**src/rtl/div_sched_pkg.sv**
```systemverilog
// Shared encodings and constants for the divide scheduler and its watchdog.
package div_sched_pkg;

  typedef enum logic [2:0] {
    OP_NOP  = 3'd0,
    OP_DIV  = 3'd1,
    OP_DIVU = 3'd2,
    OP_MTHI = 3'd3,
    OP_MTLO = 3'd4
  } op_e;

  typedef enum logic [1:0] {
    IDLE  = 2'b00,
    BUSY  = 2'b01,
    DRAIN = 2'b10
  } state_e;

  localparam logic [31:0] ZeroWord  = 32'h0000_0000;
  localparam logic [63:0] ZeroDWord = 64'h0;

endpackage

```
**src/rtl/div_watchdog.sv**
```systemverilog
// Busy-cycle counter for the divider; flags the last permitted cycle and keeps
// a sticky record of any operation that had to be abandoned for running long.
module div_watchdog #(
  parameter int TIMEOUT = 64,
  parameter int CW      = 7
) (
  input  logic clk,
  input  logic rst,
  input  logic clr,
  input  logic en,
  input  logic hold,
  output logic expire,
  output logic timeout
);

  localparam logic [CW-1:0] LastCnt = CW'(TIMEOUT - 1);

  logic [CW-1:0] cnt;

  assign expire = en & (cnt == LastCnt);

  // hold covers a flush or a result landing on the final cycle: neither is a timeout
  always_ff @(posedge clk or posedge rst) begin
    if (rst) begin
      cnt     <= '0;
      timeout <= 1'b0;
    end else begin
      if (clr)
        cnt <= '0;
      else if (en)
        cnt <= cnt + 1'b1;
      if (expire & ~hold)
        timeout <= 1'b1;
    end
  end

endmodule

```
**src/rtl/div_sched.sv**
```systemverilog
// Execute-stage sequencer for the shared divider; owns HI/LO and stalls the
// pipeline from request acceptance until the result is committed or dropped.
module div_sched
  import div_sched_pkg::*;
#(
  parameter int TIMEOUT = 64,
  parameter int CW      = 7
) (
  input  logic        clk,
  input  logic        rst,
  input  logic        ex_valid,
  input  logic [2:0]  ex_op,
  input  logic [31:0] ex_opr1,
  input  logic [31:0] ex_opr2,
  input  logic        flush,
  output logic        stall,
  output logic        div_start,
  output logic        div_signed,
  output logic        div_abandon,
  output logic [31:0] div_opr1,
  output logic [31:0] div_opr2,
  input  logic        div_ready,
  input  logic [63:0] div_res,
  output logic [31:0] hi,
  output logic [31:0] lo,
  output logic        div_timeout
);

  state_e state;
  logic   is_div, is_mt, req, mt, expire;

  assign is_div = ex_valid & ((ex_op == OP_DIV) | (ex_op == OP_DIVU));
  assign is_mt  = ex_valid & ((ex_op == OP_MTHI) | (ex_op == OP_MTLO));
  assign req    = is_div & ~flush;
  assign mt     = is_mt & ~flush & ~stall;

  // Expiry releases stall so the abandoned instruction leaves EX rather than reissuing.
  always_comb begin
    stall = 1'b0;
    unique case (state)
      IDLE:    stall = req;
      BUSY:    stall = ~div_ready & ~flush & ~expire;
      DRAIN:   stall = req | (is_mt & ~flush);
      default: stall = 1'b0;
    endcase
    if (rst) stall = 1'b0;
  end

  assign div_abandon = (state == BUSY) & (flush | (expire & ~div_ready));

  div_watchdog #(.TIMEOUT(TIMEOUT), .CW(CW)) u_wd (
    .clk     (clk),
    .rst     (rst),
    .clr     ((state == IDLE) & req),
    .en      (state == BUSY),
    .hold    (flush | div_ready),
    .expire  (expire),
    .timeout (div_timeout)
  );

  always_ff @(posedge clk or posedge rst) begin
    if (rst) begin
      state      <= IDLE;
      div_start  <= 1'b0;
      div_signed <= 1'b0;
      div_opr1   <= ZeroWord;
      div_opr2   <= ZeroWord;
      hi         <= ZeroWord;
      lo         <= ZeroWord;
    end else begin
      unique case (state)
        IDLE: begin
          if (req) begin
            div_opr1   <= ex_opr1;
            div_opr2   <= ex_opr2;
            div_signed <= (ex_op == OP_DIV);
            div_start  <= 1'b1;
            state      <= BUSY;
          end else if (mt) begin
            if (ex_op == OP_MTHI) hi <= ex_opr1;
            else                  lo <= ex_opr1;
          end
        end
        BUSY: begin
          if (flush) begin
            div_start <= 1'b0;
            state     <= IDLE;
          end else if (div_ready) begin
            hi        <= div_res[63:32];
            lo        <= div_res[31:0];
            div_start <= 1'b0;
            state     <= DRAIN;
          end else if (expire) begin
            div_start <= 1'b0;
            state     <= IDLE;
          end
        end
        // No new start until the divider has dropped the previous result.
        DRAIN: if (!div_ready) state <= IDLE;
        default: state <= IDLE;
      endcase
    end
  end

endmodule

```
**config.mk**
```make
export PLATFORM = ihp-sg13g2
export DESIGN_NAME = div_sched
export DESIGN_NICKNAME = d
export VERILOG_FILES = /design/src/rtl/div_sched_pkg.sv /design/src/rtl/div_watchdog.sv /design/src/rtl/div_sched.sv
export SDC_FILE = /design/constraint.sdc
export NUM_CORES = 1
export LEC_CHECK = 0
export ABC_CLOCK_PERIOD_IN_PS = 2700
export BUFFER_PORTS_ARGS = -buffer_cell sg13g2_buf_2
export CAP_MARGIN = 20
export CORE_ASPECT_RATIO = 0.7
export CORE_MARGIN = 20
export CORE_UTILIZATION = 49
export DETAILED_ROUTE_END_ITERATION = 10
export PLACE_DENSITY_LB_ADDON = 0.05
export SLEW_MARGIN = 0
export SYNTH_ARGS = -nofsm -noshare
export SYNTH_HDL_FRONTEND = slang
export SYNTH_SLANG_ARGS = --single-unit
```
**constraint.sdc**
```tcl
create_clock -name clk -period 2.7 [get_ports clk]
set_input_delay 0.27 -clock clk [delete_from_list [all_inputs] [get_ports clk]]
set_output_delay 0.27 -clock clk [all_outputs]
set_load 0.05 [all_outputs]
```
==> results.json, run 1 <==
{
  "endpoint_kind": "flop",
  "hold_violations": 0,
  "avgSynthCellArea_sq_um": 18.4,
  "ys_top_cells_by_area": "dfrbpq_1 45%, mux2_1 16%, buf_8 5.2%",
  "vias_per_cell": 6.34,
  "grt_start_max_net_pins": 17,
  "cp.required_ns": 2.94,
  "place.port_buffers": 268,
  "fin_crit_ns": 1.73,
  "io_pins": 269,
  "grt_pass1_vias": 8127,
  "slew_violations": 0,
  "power_density_nw_per_um2": 430,
  "cts.sinks": 140,
  "cts_tree": "built",
  "nFillCells": 1576,
  "yosysWarningCount": 1,
  "antenna_found_initial": 0,
  "ys_types": 31,
  "post-synth-top-count-cell": "dfrbpq_1",
  "cp-start-kind": "flop",
  "p_total_mw": 7.95,
  "die_y_microns": 187,
  "regArea_sq_um": 6860,
  "p_leak_nw": 853,
  "synth_commonest_cells": "140 x dfrbpq_1, 129 x mux2_1, 74 x o21ai_1",
  "fmax_ghz": 0.579,
  "cts_buffer_depth": 3,
  "drc": 0,
  "tightest_slew_ns": 0.564,
  "worst_ep_arrival_time_ns": 1.96,
  "instances_no_fill": 1202,
  "postRouteAntennaNets": 0,
  "yosysSeqAreaShare": 0.455,
  "hold_path_class": "input pin to flop",
  "rsz0062_at_grt": "no",
  "diodes": 0,
  "syn-cell-area_sq_um": 15100,
  "synth.top_cell.area_share": 0.455,
  "fanout_violations": 1,
  "post-route-util": 0.615,
  "root_buffer": "buf_8",
  "drtPass1Iterations": 5,
  "row_count": 38,
  "initial_core_util": 0.502,
  "cts_hold_buf": 0,
  "fin_skew_ns": 0.00561,
  "mappedNetlistNets": 957,
  "layout.nets": 1328,
  "drv_cap": 0,
  "drt-initial-drc-count": 499,
  "tap_cells": 0,
  "cts_htree_levels": 5,
  "clock_latency_ns": 0.37,
  "synth_cells": 821,
  "drive_gt1_frac": 0.271,
  "synth_top_area_cell": "dfrbpq_1",
  "ys.flop_type": "dfrbpq_1",
  "num_vias": 7620,
  "dieWidth_microns": 250,
  "synth_seq_cells": 140,
  "cts_made_buffers": 49,
  "post-cts-setup-buffers": 0,
  "layout_worst_path_cycle_share": 0.639,
  "numPlacedInstances": 1141,
  "routedWlPerCell_microns": 32.7,
  "stdcell_area_sq_um": 18500,
  "multi_input_area_sq_um": 6220,
  "grt-ovfl-total": 0,
  "core_area_sq_um": 30100,
  "grt_pass1_wl_microns": 58000,
  "tns_ns": 0,
  "violations": "max-fanout violations",
  "clk_pin_slew_ns": 0.02,
  "area_growth_pct": 22.6,
  "finalSetupViolations": 0,
  "routed_wl_microns": 39300,
  "critical_path_class": "flop to flop",
  "gp_congestion": 0.586,
  "vdd.ir_drop.worst_uv": 8250,
  "cp_max_fo": 8,
  "dpl_cell_area_sq_um": 16900,
  "relSlewSlack": 0.775,
  "post_cts_resized": 0,
  "status": "finished, violations left",
  "post-dp-hpwl_microns": 31300,
  "dieArea_sq_um": 46600,
  "grt_util_all_layers": 0.109
}
flip-flops by register name, summed over array words and instances (netlist names):
name and count:
div_opr2 32, lo 32, div_signed 1, div_opr1 32, u_wd.timeout 1, hi 32, u_wd.cnt 7, state 2
div_start 1
critical path: stages, from the launching register on:
cell	delay, ns
dfrbpq_1	0.23
nor2b_1	0.21
buf_1	0.23
buf_1	0.24
buf_1	0.25
mux2_1	0.24
a22oi_1	0.10
nand3_1	0.10
placed cells by master, fill, tap and decap left out:
master	Yosys	routed
inv_1	69	80
buf_16	6	16
nor2b_1	2	2
dfrbpq_1	140	140
buf_1	1	138
o21ai_1	74	74
buf_2	26	271
nand4_1	66	66
nand2_1	6	6
nor4_1	2	2
a21o_1	4	4
and2_1	1	1
nand2b_1	9	9
and3_1	1	1
nand3_1	68	68
a21oi_1	70	70
nor2_1	5	5
mux2_1	129	129
and4_1	1	1
nor4_2	1	1
nor3_2	1	1
a22oi_1	67	67
nand3b_1	4	4
or2_2	1	1
inv_2	0	1
or2_1	1	1
xor2_1	2	2
xnor2_1	1	1
nor3_1	5	5
buf_8	33	33
nor2b_2	2	2
metal layers:
| metal | up-vias | track usage | wire length [microns] |
|---|---|---|---|
| Metal1 | 3853 | - | - |
| Metal2 | 3600 | 0.239 | 18600 |
| Metal3 | 162 | 0.200 | 19800 |
| Metal4 | 5 | 0.000385 | 823 |
| Metal5 | - | 0 | 43 |
metrics by stage:
step / hold WS [ns] / worst slack [ns]
floorplan: 0.283 / 1.00
global placement: 0.277 / 0.946
detailed placement: 0.277 / 0.810
CTS: 0.0677 / 0.966
global route: 0.0578 / 0.849
finish: 0.0922 / 0.974
cell families after synthesis:
group / Yosys count / synth area share
and+or+nand+nor: 176 / 0.116
DFF: 140 / 0.455
xor gates and xnor gates: 3 / 0.00289
buffers and inverters: 158 / 0.133
muxes: 129 / 0.155
AOI/OAI and AO/OA: 215 / 0.138
layout make-up:
class,instances,area share
Multi-Input combinational cell,523,0.337
Inverter,69,0.0204
Timing Repair Buffer,409,0.187
Clock buffer,49,0.0814
Clock inverter,12,0.00353
Sequential cell,140,0.371
final timing paths:
| path | from | endpoint | slack [ns] | cells past startpoint |
|---|---|---|---|---|
| worst max-delay path | state[0] | hi[21] | 0.97 | 7 |
| worst min-delay path | ex_opr2[7] | div_opr2[7] | 0.09 | 2 |
| worst max register to register | state[0] | hi[21] | 0.97 | 7 |
| worst min register to register | u_wd.timeout | u_wd.timeout | 0.28 | 1 |
| max in group asynchronous | rst | div_opr2[31] | 1.74 | 5 |
| min in group asynchronous | rst | div_opr1[26] | 0.37 | 3 |
report_power, final:
| part | total, mW | switching (mW) | internal [mW] |
|---|---|---|---|
| Sequential | 3.51 | 0.180 | 3.33 |
| Clock | 2.54 | 0.773 | 1.77 |
| Combinational | 1.90 | 1.28 | 0.614 |
| Total | 7.95 | 2.23 | 5.72 |
No activity file was read; power rests on OpenSTA's default activity.
==> run 2: changes to the inputs <==
- ABC_AREA: default -> 1
- ABC_CLOCK_PERIOD_IN_PS: 2700 -> 1500
- CORE_UTILIZATION: 49 -> 46
- clock period: 2.7 -> 1.5 ns (I/O delays scaled with it)
==> run 2 against run 1 <==
Sequential cell count did not move. Global-route usage decreased by 0.21 points. Core utilization up 8.2 points. Clock skew increased by 0.011 ns. Largest power group unchanged. Die area fell by 10%. Sequential share of layout area rose by 0.92 points. The flow still finishes with violations (max-fanout violations). Total power up 99%. Via count is 15% lower. Register-to-register slack lost 0.91 ns. Hold slack worse by 0.082 ns.
==> results.json, run 2 <==
{
  "routed_wl_microns": 34800,
  "synth.top_cell.area_share": 0.554,
  "post-dp-hpwl_microns": 26100,
  "p_total_mw": 15.8,
  "vdd.ir_drop.worst_uv": 12100,
  "tightest_slew_ns": 0.243,
  "highest_layer": "Metal4",
  "gp_congestion": 0.568,
  "place.port_buffers": 268,
  "dieArea_sq_um": 41800,
  "core_area_sq_um": 25900,
  "grt_pass1_wl_microns": 50200,
  "area_growth_pct": 45.9,
  "nFillCells": 1218,
  "drv_cap": 0,
  "yosysWarningCount": 1,
  "wl_metal4_microns": 836,
  "cp_max_fo": 2,
  "ys.flop_type": "dfrbpq_1",
  "synth_top_area_cell": "dfrbpq_1",
  "r2r-start": "state[1]",
  "cts_buffer_depth": 3,
  "cts.sinks": 140,
  "tap_cells": 0,
  "synth_seq_cells": 140,
  "io_pins": 269,
  "die_y_microns": 177,
  "mostFrequentLayoutCell": "buf_2",
  "cts_htree_levels": 5,
  "num_vias": 6513,
  "clock_latency_ns": 0.37,
  "cts_made_buffers": 49,
  "cp-endpoint": "div_abandon",
  "layout.nets": 1287,
  "startpoint": "u_wd.cnt[0]",
  "drive_gt1_frac": 0.377,
  "instances_no_fill": 1161,
  "drt-initial-drc-count": 345,
  "dieWidth_microns": 236,
  "fmax_ghz": 0.697,
  "cp.required_ns": 1.35,
  "critical_path_class": "flop to output port",
  "clk_pin_slew_ns": 0.03,
  "worst_ep_arrival_time_ns": 1.28,
  "synth_cells": 686,
  "wl_metal3_microns": 14800,
  "metal2Wirelength_microns": 19100,
  "numPlacedInstances": 1016,
  "r2r_slack_ns": 0.07,
  "post-synth-top-count-cell": "dfrbpq_1",
  "antenna_found_initial": 0,
  "routedWlPerCell_microns": 30.0,
  "slew_violations": 0,
  "vias_per_cell": 5.61,
  "layout_worst_path_cycle_share": 0.956,
  "syn-cell-area_sq_um": 12400,
  "hold_path_class": "input pin to flop",
  "grt_start_max_net_pins": 17,
  "cts_tree": "built",
  "initial_core_util": 0.478,
  "mappedNetlistNets": 822,
  "rsz0062_at_grt": "yes",
  "grt_pass1_vias": 6700,
  "status": "finished, violations left",
  "mostFrequentLayoutCells": "289 x buf_2, 137 x dfrbpq_1, 111 x nand2_1",
  "avgSynthCellArea_sq_um": 18.0,
  "violations": "max-fanout violations",
  "ys_top_cells_by_area": "dfrbpq_1 55%, mux2_1 9.4%, nand2_1 6.7%",
  "grt-ovfl-total": 0,
  "drc": 0,
  "synth_commonest_cells": "140 x dfrbpq_1, 114 x nand2_1, 79 x inv_1",
  "endpoint_kind": "output port",
  "reg2regPathDepth": 15,
  "cp-start-kind": "flop",
  "grt_util_all_layers": 0.107,
  "postRouteAntennaNets": 0,
  "hold_violations": 0,
  "root_buffer": "buf_8",
  "diodes": 0,
  "ys_types": 23,
  "fin_crit_ns": 1.43,
  "finalSetupViolations": 0,
  "row_count": 35,
  "power_density_nw_per_um2": 877,
  "yosysSeqAreaShare": 0.554,
  "p_leak_nw": 651,
  "relSlewSlack": 0.903,
  "rr_endpoint": "hi[6]",
  "fin_skew_ns": 0.0161,
  "drtPass1Iterations": 4,
  "fanout_violations": 1
}
## run 2: cell types whose count changed in the layout (fill, tap and decap cells not counted), sizes merged, moves of 9 or more
cell	delta
nand2	+173
a22oi	-67
inv	+13
nand3	-58
nand2b	-9
dlygate4sd3	+66
buf	-12
a21oi	-61
mux2	-65
## run 2: cell families (layout without fill, tap and decap cells)
group                  Yosys count  after routing  synth area share
AOI/OAI and AO/OA               83             83            0.0617
DFF                            140            140             0.554
buffers and inverters          131            606            0.0917
muxes                           64             64            0.0939
and+or+nand+nor                268            268             0.198
## run 2: per-stage QoR
step	area (sq um)	hold slack (ns)	worst slack, ns	utilization	TNS, ns
global placement	15100	0.272	0.0339	0.581	0
detailed placement	15100	0.278	-0.0251	0.581	-0.174
floorplan	12400	0.254	0.0648	-	0
global route	18100	0.00617	-0.0591	0.697	-1.33
finish	18100	0.0103	0.0655	0.697	0
CTS	17700	0.00344	0.00273	0.683	0
## run 2: critical path, stage by stage (launching register included)
cell and delay [ns]:
dfrbpq_2 0.19, nand2_2 0.06, nor2_2 0.07, nand3_1 0.12, buf_2 0.11, inv_2 0.03
nand3_1 0.08, o21ai_1 0.08, buf_4 0.17
## run 2: timing repair
item                                    CTS  global route
endpoints found under the setup margin    2            83
hold endpoints to repair                 65             0
gates cloned                              0             0
gates resized for setup                   4            38
pin swaps                                 0             7
hold buffers                             66             0
setup buffers                             0            19
## run 2: area by class of cell
type | instances | area, sq um | area share
clock buffers | 49 | 1500 | 0.0833
inverters | 82 | 459 | 0.0254
multi-input cells | 415 | 4400 | 0.244
flip-flops and latches | 140 | 6860 | 0.380
clock inverters | 12 | 65.3 | 0.00362
repair buffers | 463 | 4760 | 0.264
## run 2: how the worst min path moves through the flow
stage | start | to | depth (start not counted)
floorplan | div_ready | state[1] | 2
global placement | u_wd.cnt[5] | u_wd.cnt[5] | 1
detailed placement | hi[28] | hi[28] | 2
CTS | ex_opr1[30] | div_opr1[30] | 2
global route | ex_opr1[30] | div_opr1[30] | 2
finish | ex_opr1[30] | div_opr1[30] | 2
## run 2: routing by layer
metal   GRT usage  vias to the layer above
Metal4   0.000843                        0
Metal5          0                        -
Metal1          -                     3329
Metal2      0.273                     3060
Metal3      0.165                      124
## run 2: where the power goes
part	internal (mW)	switching, mW
logic	1.39	2.82
registers	6.57	0.482
clock network	3.18	1.41
total	11.1	4.71
==> run 3: changes to the inputs <==
--- a/config.mk
+++ b/config.mk
@@ -12,3 +12,3 @@
 export CORE_ASPECT_RATIO = 0.7
-export CORE_MARGIN = 20
+export CORE_MARGIN = 25
 export CORE_UTILIZATION = 46
==> constraint.sdc (replaced) <==
create_clock -name clk -period 1.5 [get_ports clk]
set_input_delay 0.3 -clock clk [delete_from_list [all_inputs] [get_ports clk]]
set_output_delay 0.3 -clock clk [all_outputs]
set_load 0.05 [all_outputs]
==> run 3 against run 2 <==
The run ends with max-fanout violations, negative setup slack unresolved. Total power is 0.55% lower. Via count down 4.5%. Non-clock buffer count is 55 lower. Core utilization is 3.3 points lower. First-iteration DRC count is 7.2% lower.
==> results.json, run 3 (synthesis results as in run 2) <==
{
  "violations": "max-fanout violations, negative setup slack",
  "drive_gt1_frac": 0.405,
  "path_cells": "nand2_2 > nor2_2 > nand3_1 > buf_2 > buf_1 > inv_2 > nand3_1 > o21ai_1 > buf_4",
  "cts_hold_buf": 0,
  "tap_cells": 0,
  "io_pins": 269,
  "finalSetupViolations": 3,
  "row_count": 35,
  "drv_cap": 0,
  "place.port_buffers": 268,
  "root_buffer": "buf_8",
  "fin_skew_ns": 0.00948,
  "routedWlPerCell_microns": 31.0,
  "sw_frac_of_total": 0.296,
  "hold_path_class": "input pin to flop",
  "grt_pass1_vias": 6735,
  "slew_violations": 0,
  "cts_tree": "built",
  "cp_max_fo": 2,
  "cp-start-kind": "flop",
  "cts.sinks": 140,
  "power.internal_mw": 11.1,
  "endpoint_kind": "output port",
  "postRouteAntennaNets": 0,
  "stdcell_area_sq_um": 17200,
  "relSlewSlack": 0.903,
  "dieWidth_microns": 246,
  "antenna_found_initial": 0,
  "mostFrequentLayoutCells": "287 x buf_2, 134 x dfrbpq_1, 111 x nand2_1",
  "initial_core_util": 0.479,
  "metal2Wirelength_microns": 18700,
  "core_area_sq_um": 25800,
  "cp.required_ns": 1.20,
  "p_sw_mw": 4.67,
  "dieArea_sq_um": 46100,
  "drt-initial-drc-count": 320,
  "critical_path_class": "flop to output port",
  "cts_made_buffers": 49,
  "seq_power_share": 0.446,
  "worst_slack_ns": -0.116,
  "worst-path-buf-inv": 4,
  "holdWs_ns": 0.126,
  "vias_per_cell": 5.63,
  "hold_violations": 0,
  "num_vias": 6222,
  "cp.depth": 9,
  "p_comb_frac": 0.263,
  "dpl_cell_area_sq_um": 15200,
  "instances_no_fill": 1106,
  "gp_congestion": 0.581,
  "worst_ep_arrival_time_ns": 1.32,
  "reg2regPathDepth": 16,
  "diodes": 0,
  "crit_family": "buffers and inverters",
  "layout.nets": 1232,
  "grt_util_all_layers": 0.0965,
  "post-dp-hpwl_microns": 27100,
  "p_leak_nw": 688,
  "mostFrequentLayoutCell": "buf_2",
  "min_path_cells": 2,
  "clock_latency_ns": 0.37,
  "clkPwrFrac": 0.291,
  "r2r-start": "u_wd.cnt[1]",
  "startpoint": "u_wd.cnt[1]",
  "wl_metal4_microns": 745,
  "rsz0062_at_grt": "yes",
  "layout_worst_path_cycle_share": 1.08,
  "path_common_cell": "nand3_1",
  "fin_crit_ns": 1.62,
  "cpPeakStageDelay_ns": 0.19,
  "status": "finished, violations left",
  "fanout_violations": 1,
  "wl_metal3_microns": 14800,
  "nFillCells": 1247,
  "grt_start_max_net_pins": 17,
  "grt-ovfl-total": 0,
  "area_growth_pct": 38.7,
  "routed_wl_microns": 34200,
  "cts_buffer_depth": 3,
  "vdd.ir_drop.worst_uv": 16400,
  "fmax_ghz": 0.619,
  "power_density_nw_per_um2": 918,
  "slowest_stage": "dfrbpq_2",
  "tns_ns": -0.175,
  "grt_pass1_wl_microns": 50800,
  "drtPass1Iterations": 4,
  "cts_htree_levels": 5,
  "die_y_microns": 187,
  "worstHoldStart": "ex_opr2[0]",
  "clk_pin_slew_ns": 0.03,
  "tightest_slew_ns": 0.244,
  "numPlacedInstances": 1010,
  "drc": 0
}
==> run 3: cell count changes in the layout (fill, tap and decap cells not counted), moves of 3 or more <==
| cell | previous run | this run |
|---|---|---|
| dlygate4sd3_1 | 66 | 0 |
| buf_4 | 5 | 11 |
| buf_1 | 88 | 92 |
| buf_8 | 48 | 51 |
| dfrbpq_1 | 137 | 134 |
| dfrbpq_2 | 3 | 6 |
==> run 3: layout make-up <==
type	count	area, sq um	share of cell area
Sequential cell	140	6870	0.400
Clock inverter	12	65.3	0.00381
Timing Repair Buffer	408	3860	0.225
Clock buffer	49	1500	0.0877
Multi-Input combinational cell	415	4390	0.256
Inverter	82	472	0.0275
==> run 3: worst reg2reg max path, stage by stage (launching register included) <==
cell and delay (ns):
dfrbpq_2 0.19, nand2_2 0.07, nor2_2 0.07, nand3_1 0.14
buf_2 0.11, buf_1 0.06, buf_1 0.06, buf_1 0.07
buf_1 0.07, buf_2 0.07, buf_2 0.07, buf_2 0.07
buf_1 0.06, buf_1 0.06, buf_1 0.07, buf_1 0.07
o21ai_1 0.08
==> run 3: final timing paths <==
kind                                endpoint  slack (ns)
worst max-delay path             div_abandon       -0.12
worst min-delay path             div_opr2[0]        0.13
max in group asynchronous             hi[11]        0.55
worst max register to register   u_wd.cnt[6]       -0.02
min in group asynchronous       div_opr1[31]        0.33
worst min register to register        hi[23]        0.28
==> run 3: timing repair <==
item	4_1_cts	5_1_grt
gates resized for setup	15	14
setup buffers	38	5
pin swaps	5	5
setup endpoints to repair	32	50
hold endpoints to repair	0	0
==> run 3: stage by stage <==
step                utilization  setup WS (ns)  power, mW
finish                    0.664         -0.116       15.8
global route              0.664         -0.206       16.3
floorplan                     -          0.155       9.67
CTS                       0.663        -0.0541       15.8
global placement          0.589      -0.000747       11.1
detailed placement        0.589        -0.0841       11.2
==> run 3: routing by layer <==
metal | track usage | up-vias | share of wire
Metal1 | - | 3219 | -
Metal2 | 0.243 | 2881 | 0.55
Metal3 | 0.150 | 122 | 0.43
Metal4 | 0.00194 | 0 | 0.022
Metal5 | 0 | - | 0
==> run 3: power groups by stage <==
stage               Sequential (mW)  Clock, mW  Combinational [mW]
floorplan                      8.73          0               0.936
global placement               7.01          0                4.07
detailed placement             7.05          0                4.11
CTS                            7.03       4.61                4.20
global route                   7.12       4.81                4.42
finish                         7.02       4.58                4.15
